### src/rtl/tlc_pkg.sv
// rtl/tlc_pkg.sv - shared light codes, state encoding and phase ordering for the traffic-light controller
package tlc_pkg;

    localparam logic [1:0] LC_RED = 2'b00;
    localparam logic [1:0] LC_YEL = 2'b01;
    localparam logic [1:0] LC_GRN = 2'b11;

    localparam int unsigned TLC_DW = 6;

    // State values double as the light code so the output needs no decoder.
    typedef enum logic [1:0] {
        S_RED = LC_RED,
        S_YEL = LC_YEL,
        S_GRN = LC_GRN
    } tlc_state_e;

    function automatic tlc_state_e next_phase(input tlc_state_e s);
        case (s)
            S_RED:   return S_GRN;
            S_GRN:   return S_YEL;
            default: return S_RED;
        endcase
    endfunction

endpackage

### src/rtl/tlc_tick_gen.sv
// rtl/tlc_tick_gen.sv - prescaler producing a one-cycle tick every CLK_HZ cycles while enabled
module tlc_tick_gen #(
    parameter int unsigned CLK_HZ = 50_000_000
) (
    input  logic clk,
    input  logic rst_n,
    input  logic en,
    output logic tick
);

    localparam int unsigned PW = (CLK_HZ > 1) ? $clog2(CLK_HZ) : 1;
    localparam logic [PW-1:0] LAST = PW'(CLK_HZ - 1);

    logic [PW-1:0] pcnt;

    // Cleared while disabled so a resumed phase always gets a full second.
    always_ff @(posedge clk) begin
        if (!rst_n) begin
            pcnt <= '0;
        end else if (!en || pcnt == LAST) begin
            pcnt <= '0;
        end else begin
            pcnt <= pcnt + PW'(1);
        end
    end

    assign tick = en && (pcnt == LAST);

endmodule

### src/rtl/traffic_light_ctrl.sv
// rtl/traffic_light_ctrl.sv - RED/GREEN/YELLOW sequencer with programmable durations; TLC_COUNTDOWN_EN adds remain output
module traffic_light_ctrl
    import tlc_pkg::*;
#(
    parameter int unsigned CLK_HZ = 50_000_000,
    parameter int unsigned DW     = TLC_DW,
    parameter int unsigned RED_S  = 5,
    parameter int unsigned GRN_S  = 4,
    parameter int unsigned YEL_S  = 2
) (
    input  logic          clk,
    input  logic          rst_n,
    input  logic          run,
    input  logic          dur_we,
    input  logic [1:0]    dur_sel,
    input  logic [DW-1:0] dur_val,
    output logic [1:0]    light,
    output logic          light_en,
    output logic          phase_done
`ifdef TLC_COUNTDOWN_EN
    ,
    output logic [DW-1:0] remain
`endif
);

    tlc_state_e    state, state_nxt;
    logic [DW-1:0] cnt, cnt_nxt;
    logic [DW-1:0] dur_red, dur_grn, dur_yel;
    logic [DW-1:0] load_val;
    logic          phase_done_nxt;
    logic          tick;

    tlc_tick_gen #(.CLK_HZ(CLK_HZ)) u_tick_gen (
        .clk   (clk),
        .rst_n (rst_n),
        .en    (run),
        .tick  (tick)
    );

    always_comb begin
        state_nxt      = state;
        cnt_nxt        = cnt;
        phase_done_nxt = 1'b0;
        load_val       = dur_red;
        if (tick) begin
            if (cnt > DW'(1)) begin
                cnt_nxt = cnt - DW'(1);
            end else begin
                state_nxt      = next_phase(state);
                phase_done_nxt = 1'b1;
                case (state_nxt)
                    S_GRN:   load_val = dur_grn;
                    S_YEL:   load_val = dur_yel;
                    default: load_val = dur_red;
                endcase
                // A write landing on the entry edge wins over the stored value.
                if (dur_we && dur_sel == state_nxt) begin
                    load_val = dur_val;
                end
                cnt_nxt = load_val;
            end
        end
    end

    always_ff @(posedge clk) begin
        if (!rst_n) begin
            state      <= S_RED;
            cnt        <= DW'(RED_S);
            light_en   <= 1'b0;
            phase_done <= 1'b0;
            dur_red    <= DW'(RED_S);
            dur_grn    <= DW'(GRN_S);
            dur_yel    <= DW'(YEL_S);
        end else begin
            state      <= state_nxt;
            cnt        <= cnt_nxt;
            light_en   <= run;
            phase_done <= phase_done_nxt;
            if (dur_we) begin
                case (dur_sel)
                    LC_RED:  dur_red <= dur_val;
                    LC_YEL:  dur_yel <= dur_val;
                    LC_GRN:  dur_grn <= dur_val;
                    default: ;
                endcase
            end
        end
    end

    assign light = state;

`ifdef TLC_COUNTDOWN_EN
    assign remain = cnt;
`endif

endmodule
### config.mk
export PLATFORM = ihp-sg13g2
export DESIGN_NAME = traffic_light_ctrl
export DESIGN_NICKNAME = d
export VERILOG_FILES = /design/src/rtl/tlc_pkg.sv /design/src/rtl/tlc_tick_gen.sv /design/src/rtl/traffic_light_ctrl.sv
export SDC_FILE = /design/constraint.sdc
export NUM_CORES = 1
export LEC_CHECK = 0
export BUFFER_PORTS_ARGS = -buffer_cell sg13g2_buf_2
export CAP_MARGIN = 10
export CORE_ASPECT_RATIO = 0.5
export CORE_MARGIN = 30
export CORE_UTILIZATION = 55
export CTS_CLUSTER_DIAMETER = 150
export CTS_CLUSTER_SIZE = 5
export DETAILED_ROUTE_END_ITERATION = 10
export GPL_ROUTABILITY_DRIVEN = 0
export GPL_TIMING_DRIVEN = 0
export PLACE_DENSITY = 0.73
export SETUP_SLACK_MARGIN = 0.5
export SYNTH_ARGS = -nofsm -noshare
export SYNTH_HDL_FRONTEND = slang
export SYNTH_HIERARCHICAL = 1
export SYNTH_SLANG_ARGS = --single-unit
export TNS_END_PERCENT = 5
### constraint.sdc
create_clock -name clk -period 4.32 [get_ports clk]
set_clock_uncertainty 0.1 [all_clocks]
set_input_delay 0.432 -clock clk [delete_from_list [all_inputs] [get_ports clk]]
set_output_delay 0.432 -clock clk [all_outputs]
set_load 0.1 [all_outputs]
* Word level (Yosys, flattened, before mapping) *
Index checks and enable logic that the tools add are counted.

word-level totals
  bits in registers = 54
  input bits = 12

operators by class
  order comparisons = 1
  reductions and logical operators = 12
  $add $sub $neg = 2
  mux-type cells = 7
  eq/ne operators = 7
  bitwise gates (word level) = 2

operators with widths
  kind                   number
  $add 26x1->26 const B  1
  $eq 26x26->1 const B   1
  $mux 6                 2
  $pmux 6 s2             1
  $reduce_and 2->1       5
  $eq 2x2->1 const B     3
  $gt 6x1->1 const B     1
  $sub 6x1->6 const B    1
  $eq 2x1->1 const B     2
  $logic_not 2->1        2
  $mux 2                 2
  $pmux 2 s2             1
  $eq 2x2->1             1
  $logic_and 1x1->1      2
  $not 1->1              2
  $reduce_or 2->1        1
  $logic_not 1->1        1
  $logic_or 1x1->1       1
  $mux 1                 1

* Logic depth before layout (Yosys ltp) *
Gate-level depths: netlist of the first run.

  depth in word-level cells = 8
  depth in mapped cells = 10
  mapped depth without buffers = 9

* Hierarchy *
Netlist of the first run, hierarchy kept.

by module, submodules not included
  module              area each (µm²)  instances  seq. area each (µm²)  cells an instance
  traffic_light_ctrl  2,899.3          1          1,371.7               174
  tlc_tick_gen        2,636.3          1          1,273.7               147

* Worst setup path after synthesis of the first run *
No wires, ideal clock.

  path kind = reg-to-reg
  from = reg u_tick_gen.pcnt[12]
  to = reg state[0] (netlist: light[0])
  required time = 4,103 ps
  arrival time = 1,561 ps
  cell stages (with the launch flop) = 11
  library setup time = 117 ps
  buffers on the path = 1
  path slack = 2,543 ps
  cells stage by stage = dfrbpq_1 and4_1 buf_1 nand3_1 nor4_2 and2_1 inv_1 nor3_2 nor2b_1 xor2_1 and2_1

on the way
  longest elaborated chain between the ends = 3

ends and longest elaborated chain
  what                        RTL line                  text
  from (decl)                 tlc_tick_gen.sv:14        logic [PW-1:0] pcnt;
  from (signal assigned)      tlc_tick_gen.sv:23        pcnt <= pcnt + PW'(1);
  $eq 26x26->1                tlc_tick_gen.sv:27        assign tick = en && (pcnt == LAST);
  $logic_and 1x1->1           tlc_tick_gen.sv:27
  net tick                    traffic_light_ctrl.sv:31  logic tick;
  $reduce_and 2->1 (no line)  n/a
  to (signal assigned)        traffic_light_ctrl.sv:75  state <= state_nxt;
  to (decl)                   traffic_light_ctrl.sv:26  tlc_state_e state, state_nxt;

The timed path passes the listed nets, and every way through them passes these cells.
A chain may end at the register's enable or synchronous reset.

* Final worst setup path of the first run *
Ends and elaborated chain as after synthesis.

==> results.json, run 1 <==
{
  "status": "complete, no violations",
  "power_switching_w": 0.0001419,
  "tns_ns": 0,
  "hold_class": "reg2reg",
  "antenna_found_initial": 0,
  "clockBufferDepth": 2,
  "synth-simple-area-share": 0.2691,
  "cts.sinks": 54,
  "worstSetupStartpoint": "u_tick_gen/pcnt[12]$_SDFF_PP0_",
  "ctsRootBufferMaster": "buf_8",
  "path_clk_slew_ns": 0.03,
  "p_seq_frac": 0.688,
  "synth.cell_area_um2": 5536,
  "cts_tree": "done",
  "synth_seq_area_share": 0.4779,
  "start_util": 0.5746,
  "cpMostUsedCell": "and2_1",
  "finalPower_w": 0.0009923,
  "ctsResizeCount": 0,
  "hpwl_um": 7059,
  "final_cell_count_no_fill": 412,
  "drv_fanout": 0,
  "period_minus_slack_ns": 2.152,
  "finalHoldViolCount": 0,
  "cts-buffers-inserted": 9,
  "viasPerCell": 6.097,
  "timing.rr.end": "light[0]$_SDFFE_PN0P_",
  "rows": 18,
  "fin_area_um2": 6367,
  "path_max_fanout": 7,
  "setup_viol": 0,
  "grt_pass1_wl_um": 14620,
  "first_global_vias": 2446,
  "num-nets-final": 424,
  "cp_slowest_cell": "nor4_2",
  "synth_comb_area_leader": "simple AND/OR/NAND/NOR gates",
  "internal_power_w": 0.0008502,
  "final_cell_mix": "dfrbpq_1 (54), tiehi (54), o21ai_1 (27)",
  "drive_above_1_share": 0.1019,
  "ys_ff_latch": 54,
  "crit_type": "reg2reg",
  "dp_cells": 401,
  "worstPathCellList": "and4_1, buf_1, nand3_1, nor4_2, and2_1, inv_1, nor3_2, nor2b_1, xor2_1, and2_1",
  "core_area_um2": 9634,
  "fmax_mhz": 464.7,
  "drtAntennaViolNets": 0,
  "cellLeakagePower_nw": 230.1,
  "yosys_warnings": 4,
  "muxShareOfSynthArea": 0.06228,
  "grt_remaining_overflow": 0,
  "grt_max_degree": 9,
  "synth_cells": 321,
  "dieWidth_um": 201.9,
  "crit_arrival_ns": 2.11,
  "r2r_cells": 10,
  "finalCritPeriodShare": 0.4981,
  "grtUsageTotal": 0.04543,
  "max_slew.worst_pin.slew_ns": 0.3772,
  "r2r_start": "u_tick_gen/pcnt[12]$_SDFF_PP0_",
  "dieArea_um2": 26430,
  "peakVddDrop_uv": 2824,
  "postCtsSetupRepairBufs": 0,
  "vias": 2512,
  "slew_viol_final": 0,
  "swShare": 0.1430,
  "synth_top_flop_cell": "dfrbpq_1",
  "drt_wl_total_um": 9084,
  "die-height_um": 130.9,
  "yosysUniqueCellTypes": 36,
  "holdPathStages": 2,
  "max_stage_delay_ns": 0.26,
  "synth_area_per_cell_um2": 17.25,
  "r2r_slack_ns": 2.17,
  "port_buffers": 15,
  "area_growth_pct": 15.01,
  "cp-start-kind": "register",
  "cts.htree.levels": 3,
  "crit_required_ns": 4.28,
  "placed_area_um2": 6144,
  "endpoint": "light[0]$_SDFFE_PN0P_",
  "io-pin-count": 16,
  "clkLatencyLatePin_ns": 0.17,
  "max-cap-violations": 0,
  "powerDensity_nw_per_um2": 155.9,
  "clkPwrFrac": 0.270,
  "drt_iter0_drc": 145,
  "firstDrtPassIters": 4,
  "synth-xor-area-share": 0.04720,
  "cp-end-kind": "register",
  "synth_compound_area_frac": 0.09470,
  "drcViolationCount": 0,
  "rsz0062_at_grt": "no",
  "taps": 0,
  "wl_per_cell_um": 22.05,
  "relSlewSlack": 0.8496,
  "fin_util": 0.6608,
  "p_comb_frac": 0.042,
  "antenna_cells": 0,
  "cts_hold_buf": 0
}
## flip-flops by register name, summed over array words and instances, names as in the netlist
signal,cells
dur_grn,6
light_en,1
cnt,6
dur_red,6
dur_yel,6
phase_done,1
light,2
u_tick_gen/pcnt,26
## critical path: cells and delay by family (launching register included)
kind	cells	cell delay [ns]
AND/OR/NAND/NOR	7	1.35
buffers and inverters	2	0.23
XOR/XNOR	1	0.14
flip-flops	1	0.23
## synth_stat cells, drive strengths merged (6+ instances only)
cell type	n	area [um2]
nor2b	7	63.50
mux2	19	344.7
inv	12	65.32
buf	16	190.5
nand2b	6	54.43
and4	6	87.09
dfrbpq	54	2645
xnor2	10	145.2
o21ai	27	244.9
nand2	19	137.9
nor3	22	228.6
a221oi	13	188.7
or3	10	134.3
nand3	17	154.2
xor2	8	116.1
nor2	16	119.8
nand4	10	108.9
and2	22	199.6
## worst min path at each step
stage,start,end,slack [ns]
after floorplan,cnt[3]$_SDFFE_PN0P_,cnt[3]$_SDFFE_PN0P_,0.19
after global placement,u_tick_gen/pcnt[20]$_SDFF_PP0_,u_tick_gen/pcnt[20]$_SDFF_PP0_,0.21
after detailed placement,u_tick_gen/pcnt[20]$_SDFF_PP0_,u_tick_gen/pcnt[20]$_SDFF_PP0_,0.22
after CTS,u_tick_gen/pcnt[20]$_SDFF_PP0_,u_tick_gen/pcnt[20]$_SDFF_PP0_,0.23
after global routing,u_tick_gen/pcnt[22]$_SDFF_PP0_,u_tick_gen/pcnt[22]$_SDFF_PP0_,0.26
final,u_tick_gen/pcnt[20]$_SDFF_PP0_,u_tick_gen/pcnt[20]$_SDFF_PP0_,0.23
## metal layers
metal   vias to the layer above  wire length, um  track usage
Metal2                     1116             4918       0.1142
Metal5                        -                4            0
Metal3                       68             3864      0.07186
Metal1                     1324                -            -
Metal4                        4              296    0.0004931
## kinds of logic (layout without fill, tap and decap cells)
| family | count (synthesis) | after routing |
|---|---|---|
| buf+inv | 28 | 67 |
| other cells | 2 | 54 |
| mux | 19 | 19 |
| simple gates | 151 | 151 |
| xor+xnor | 18 | 18 |
| compound gates | 49 | 49 |
| flops | 54 | 54 |
## layout make-up
class	count	area, um2
Fill cell	496	3268
Sequential cell	54	2645
Multi-Input combinational cell	237	2620
Tie cell	54	391.9
Timing Repair Buffer	28	230.4
Clock buffer	9	212.3
Buffer	16	190.5
Inverter	12	65.32
Clock inverter	2	10.89
## power groups by stage
stage	Sequential [W]	Clock, W	Combinational (W)
6_report	0.000683	0.000268	0.0000421
5_1_grt	0.000683	0.000291	0.0000468
4_1_cts	0.000682	0.000275	0.0000415
3_5_place_dp	0.000689	0	0.0000412
3_3_place_gp	0.000689	0	0.0000388
2_1_floorplan	0.000689	0	0.0000264
## per-stage QoR
stage                     worst slack (ns)  hold slack (ns)
after floorplan                      2.543           0.1941
after global placement               2.190           0.2081
after detailed placement             2.184           0.2247
after CTS                            2.173           0.2347
after global routing                 1.975           0.2551
final                                2.168           0.2319
Power figures use the tool's default switching activity.
==> run 2: changes to the inputs <==
PLACE_DENSITY = 0.76   (was 0.73)
clock period = 1.8 ns   (was 4.32 ns; I/O delays follow)
==> run 2 against run 1 <==
  * Routed wire length grew 11%
  * Critical path depth shrank 1
  * Combinational power grew 150%
  * Clock power grew to 2.6 times the previous value
  * Maximum frequency grew 23%
  * Utilization grew 3.7 points
  * Largest power group unchanged
==> results.json, run 2 (same netlist as run 1, synthesis figures left out) <==
{
  "first_global_vias": 2667,
  "fillerInstances": 444,
  "final_common_cell": "tiehi",
  "fmax_mhz": 573.1,
  "multi_input_area_um2": 2660,
  "rows": 18,
  "fin_util": 0.6974,
  "clkLatencyLatePin_ns": 0.18,
  "path_max_fanout": 5,
  "final_cell_count_no_fill": 436,
  "dieWidth_um": 201.9,
  "grt_pass1_wl_um": 16300,
  "status": "complete, no violations",
  "largest_reg_flops": 26,
  "cts_tree": "done",
  "metal2_usage": 0.1289,
  "cp-start-kind": "register",
  "dieArea_um2": 26430,
  "drtAntennaViolNets": 0,
  "period_minus_slack_ns": 1.745,
  "clockBufferDepth": 2,
  "relSlewSlack": 0.8223,
  "register_area_um2": 2667,
  "taps": 0,
  "dp_cells": 401,
  "dpl_worst_slack_ns": -0.2576,
  "crit_arrival_ns": 1.70,
  "setup_viol": 0,
  "io-pin-count": 16,
  "viasPerCell": 6.069,
  "start_util": 0.5746,
  "cts.sinks": 54,
  "crit_required_ns": 1.76,
  "antenna_found_initial": 0,
  "cp-end-kind": "register",
  "hpwl_um": 7249,
  "path_clk_slew_ns": 0.03,
  "wl_per_cell_um": 23.21,
  "max_flop_register": "u_tick_gen/pcnt",
  "drt_wl_total_um": 10120,
  "drv_fanout": 0,
  "rsz0062_at_grt": "yes",
  "use_metal4": 0.0004931,
  "finalHoldViolCount": 0,
  "tns_ns": 0,
  "grtUsageTotal": 0.05065,
  "max_slew.worst_pin.slew_ns": 0.4456,
  "drcViolationCount": 0,
  "peakVddDrop_uv": 10460,
  "busiest_layer": "Metal2",
  "hold_class": "in2reg",
  "powerDensity_nw_per_um2": 362.1,
  "die-height_um": 130.9,
  "vias": 2646,
  "finalCritPeriodShare": 0.9694,
  "grt_use_metal3": 0.07900,
  "slew_viol_final": 0,
  "cts.htree.levels": 3,
  "drt_iter0_drc": 135,
  "firstDrtPassIters": 4,
  "area_growth_pct": 21.37,
  "grt_remaining_overflow": 0,
  "cellLeakagePower_nw": 221.6,
  "ctsRootBufferMaster": "buf_8",
  "max-cap-violations": 0,
  "cts-buffers-inserted": 9,
  "cts_hold_buf": 0,
  "antenna_cells": 0,
  "final_cell_mix": "tiehi (54), dfrbpq_1 (42), buf_1 (36)",
  "crit_type": "reg2reg",
  "port_buffers": 15,
  "num-nets-final": 444,
  "setup_ws_ns": 0.05515,
  "drive_above_1_share": 0.1674,
  "finalPower_w": 0.002433,
  "grt_max_degree": 9,
  "core_area_um2": 9634
}
[run 2: cell types whose count changed in the layout (fill, tap and decap cells not counted), sizes merged]
cell / before / now
buf: 53 / 77
[run 2: final cells by class]
class,instances,share of cell area
sequential,54,0.3970
multi-input combinational,237,0.3959
timing repair buffer,48,0.06967
tie,54,0.05833
clock buffer,13,0.03592
buffer,16,0.03079
inverter,12,0.01080
clock inverter,2,0.001620
[run 2: final timing paths]
path	from	to	slack [ns]	depth (start not counted)
worst max-delay path	u_tick_gen/pcnt[18]$_SDFF_PP0_	cnt[4]$_SDFFE_PN0P_	0.06	9
worst max register to register	u_tick_gen/pcnt[18]$_SDFF_PP0_	cnt[4]$_SDFFE_PN0P_	0.06	9
worst min-delay path	run	light_en$_SDFF_PN0_	0.08	2
worst min register to register	dur_grn[2]$_SDFFE_PN1P_	dur_grn[2]$_SDFFE_PN1P_	0.23	2
[run 2: stage by stage]
| step | area [um2] | hold slack, ns |
|---|---|---|
| 4_1_cts | 6681 | 0.07361 |
| 2_1_floorplan | 5931 | 0.1713 |
| 3_3_place_gp | 6067 | 0.2074 |
| 5_1_grt | 6719 | 0.08214 |
| 3_5_place_dp | 6162 | 0.2186 |
| 6_report | 6719 | 0.08305 |
[run 2: critical path, cell delays in order, from the launching register on]
cell and delay [ns]:
dfrbpq_2 0.18, or4_2 0.24, or4_1 0.19, nor4_2 0.19, and2_2 0.18, nor2b_2 0.16
nand2_2 0.09, mux2_1 0.15, a22oi_1 0.09, o21ai_1 0.06
[run 2: layer usage]
metal | share of wire | routed length [um]
Metal4 | 0.028 | 283
Metal5 | 0 | 0
Metal3 | 0.42 | 4280
Metal2 | 0.55 | 5555
[run 2: timing repair]
action	CTS	global route
endpoints found under the setup margin	30	30
gates resized for setup	25	7
gates cloned	0	0
pin swaps	31	24
setup buffers	17	3
[run 2: power breakdown]
part	internal [W]	switching, W	total [W]
combinational	0.0000400	0.0000635	0.000104
sequential	0.00163	0.00000811	0.00164
clock	0.000397	0.000293	0.000690
total	0.00207	0.000365	0.00243
==> run 3: changes to the inputs <==
CORE_MARGIN = 20   (was 30)
PLACE_DENSITY = 0.73   (was 0.76)
clock period = 1.63 ns   (was 1.8 ns; I/O delays follow)
==> run 3 against run 2 <==
  * The flow now finishes with violations (negative setup slack)
  * Flip-flop and latch count unchanged
  * Worst hold slack worse by 0.027 ns
  * Worst setup slack worse by 0.18 ns
  * Critical endpoint is now cnt[1]$_SDFFE_PN0P_
  * Power up 11%
  * Sequential share of layout area down 0.091 points
==> results.json, run 3 (same netlist as run 1, synthesis figures left out) <==
{
  "core_area_um2": 9634,
  "start_util": 0.5746,
  "max-cap-violations": 0,
  "fmax_mhz": 571.4,
  "r2r_start": "u_tick_gen/pcnt[16]$_SDFF_PP0_",
  "final_common_cell": "tiehi",
  "drv_fanout": 0,
  "wl_per_cell_um": 22.79,
  "antenna_cells": 0,
  "taps": 0,
  "area_growth_pct": 21.57,
  "cts-buffers-inserted": 9,
  "crit_required_ns": 1.59,
  "drive_above_1_share": 0.1554,
  "port_buffers": 15,
  "period_minus_slack_ns": 1.750,
  "setup_viol": 8,
  "rsz0062_at_grt": "yes",
  "io-pin-count": 16,
  "grt_max_degree": 9,
  "path_clk_slew_ns": 0.03,
  "cts.sinks": 54,
  "slew_viol_final": 0,
  "r2r_cells": 10,
  "finalCritPeriodShare": 1.074,
  "drt_iter0_drc": 202,
  "dieWidth_um": 181.9,
  "worstSetupStartpoint": "u_tick_gen/pcnt[16]$_SDFF_PP0_",
  "finalHoldViolCount": 0,
  "path_max_fanout": 5,
  "holdPathStages": 2,
  "grt_remaining_overflow": 0,
  "dpl_worst_slack_ns": -0.4117,
  "max_slew.worst_pin.slew_ns": 0.3449,
  "vias": 2654,
  "min_to": "light_en$_SDFF_PN0_",
  "clkLatencyLatePin_ns": 0.18,
  "firstDrtPassIters": 4,
  "relSlewSlack": 0.8624,
  "cts_tree": "done",
  "cellLeakagePower_nw": 216.5,
  "crit_arrival_ns": 1.71,
  "setup_ws_ns": -0.1201,
  "antenna_found_initial": 0,
  "hp-start": "run",
  "dieArea_um2": 20180,
  "cp-end-kind": "register",
  "hold_class": "in2reg",
  "final_cell_mix": "tiehi (54), buf_1 (44), dfrbpq_1 (43)",
  "drt_wl_total_um": 10120,
  "cts.htree.levels": 3,
  "drcViolationCount": 0,
  "status": "finished with violations",
  "cp-start-kind": "register",
  "die-height_um": 110.9,
  "timing.rr.end": "cnt[1]$_SDFFE_PN0P_",
  "viasPerCell": 5.977,
  "max_flop_register": "u_tick_gen/pcnt",
  "hpwl_um": 7260,
  "grt_pass1_wl_um": 16550,
  "violations": "negative setup slack",
  "rows": 18,
  "finalPower_w": 0.002700,
  "largest_reg_flops": 26,
  "clockBufferDepth": 2,
  "drtAntennaViolNets": 0,
  "first_global_vias": 2692,
  "crit_type": "reg2reg",
  "peakVddDrop_uv": 2577,
  "cts_hold_buf": 0,
  "num-nets-final": 452,
  "r2r_slack_ns": -0.12,
  "grtUsageTotal": 0.06988,
  "ctsRootBufferMaster": "buf_8",
  "powerDensity_nw_per_um2": 401.2
}
## run 3: cell types whose count changed in the layout (fill, tap and decap cells not counted), moves of 2 or more
cell   before  now
buf_8      13   15
buf_1      36   44
buf_4       4    1
buf_2      22   24
## run 3: how the worst max path moves through the flow
stage | slack (ns) | cells past startpoint | endpoint
after floorplan | -0.06 | 9 | light[0]$_SDFFE_PN0P_
after global placement | -0.35 | 9 | cnt[1]$_SDFFE_PN0P_
after detailed placement | -0.41 | 10 | light[0]$_SDFFE_PN0P_
after CTS | -0.12 | 9 | light[0]$_SDFFE_PN0P_
after global routing | -0.21 | 11 | cnt[3]$_SDFFE_PN0P_
final | -0.12 | 10 | cnt[1]$_SDFFE_PN0P_
## run 3: worst max-delay path, cell delays in order, from the launching register on
cell      delay [ns]
dfrbpq_2        0.18
or4_2           0.24
or4_1           0.19
nor4_2          0.20
and2_2          0.17
nor2b_2         0.16
buf_1           0.11
nand2b_1        0.08
o21ai_1         0.06
a22oi_1         0.10
o21ai_1         0.05
## run 3: stage by stage
stage	utilization	hold slack [ns]	cells	cell area, um2	TNS [ns]
global route	0.6985	0.05153	444	6730	-1.590
CTS	0.6913	0.05041	440	6661	-0.5992
floorplan	-	0.1543	373	5931	-0.1468
finish	0.6985	0.05603	444	6730	-0.6456
detailed placement	0.6395	0.2198	401	6162	-2.899
global placement	0.6298	0.2087	388	6067	-1.858
## run 3: cell type report
| class | instances | area [um2] |
|---|---|---|
| fillers | 456 | 2905 |
| clock buffers | 13 | 241.3 |
| flip-flops and latches | 54 | 2665 |
| inverters | 12 | 67.13 |
| clock inverters | 2 | 10.89 |
| plain buffers | 16 | 215.9 |
| repair buffers | 56 | 493.5 |
| tie cells | 54 | 391.9 |
| multi-input cells | 237 | 2644 |
## run 3: where the power goes
part	internal [W]	total, W	switching (W)
registers	0.00180	0.00181	0.00000904
logic	0.0000434	0.000113	0.0000695
clock network	0.000438	0.000777	0.000339
## run 3: per-layer routing
layer   global-route usage  vias up  wire length [um]
Metal2              0.1913     1196              5704
Metal4           0.0002277        2               329
Metal3              0.1002       71              4075
Metal5                   0        -                 7
Metal1                   -     1385                 -
## run 3: what timing repair did
item,CTS,global route
setup buffers,24,4
resized for setup,17,8
hold endpoints to repair,0,0
setup endpoints to repair,31,32
pin swaps,16,16
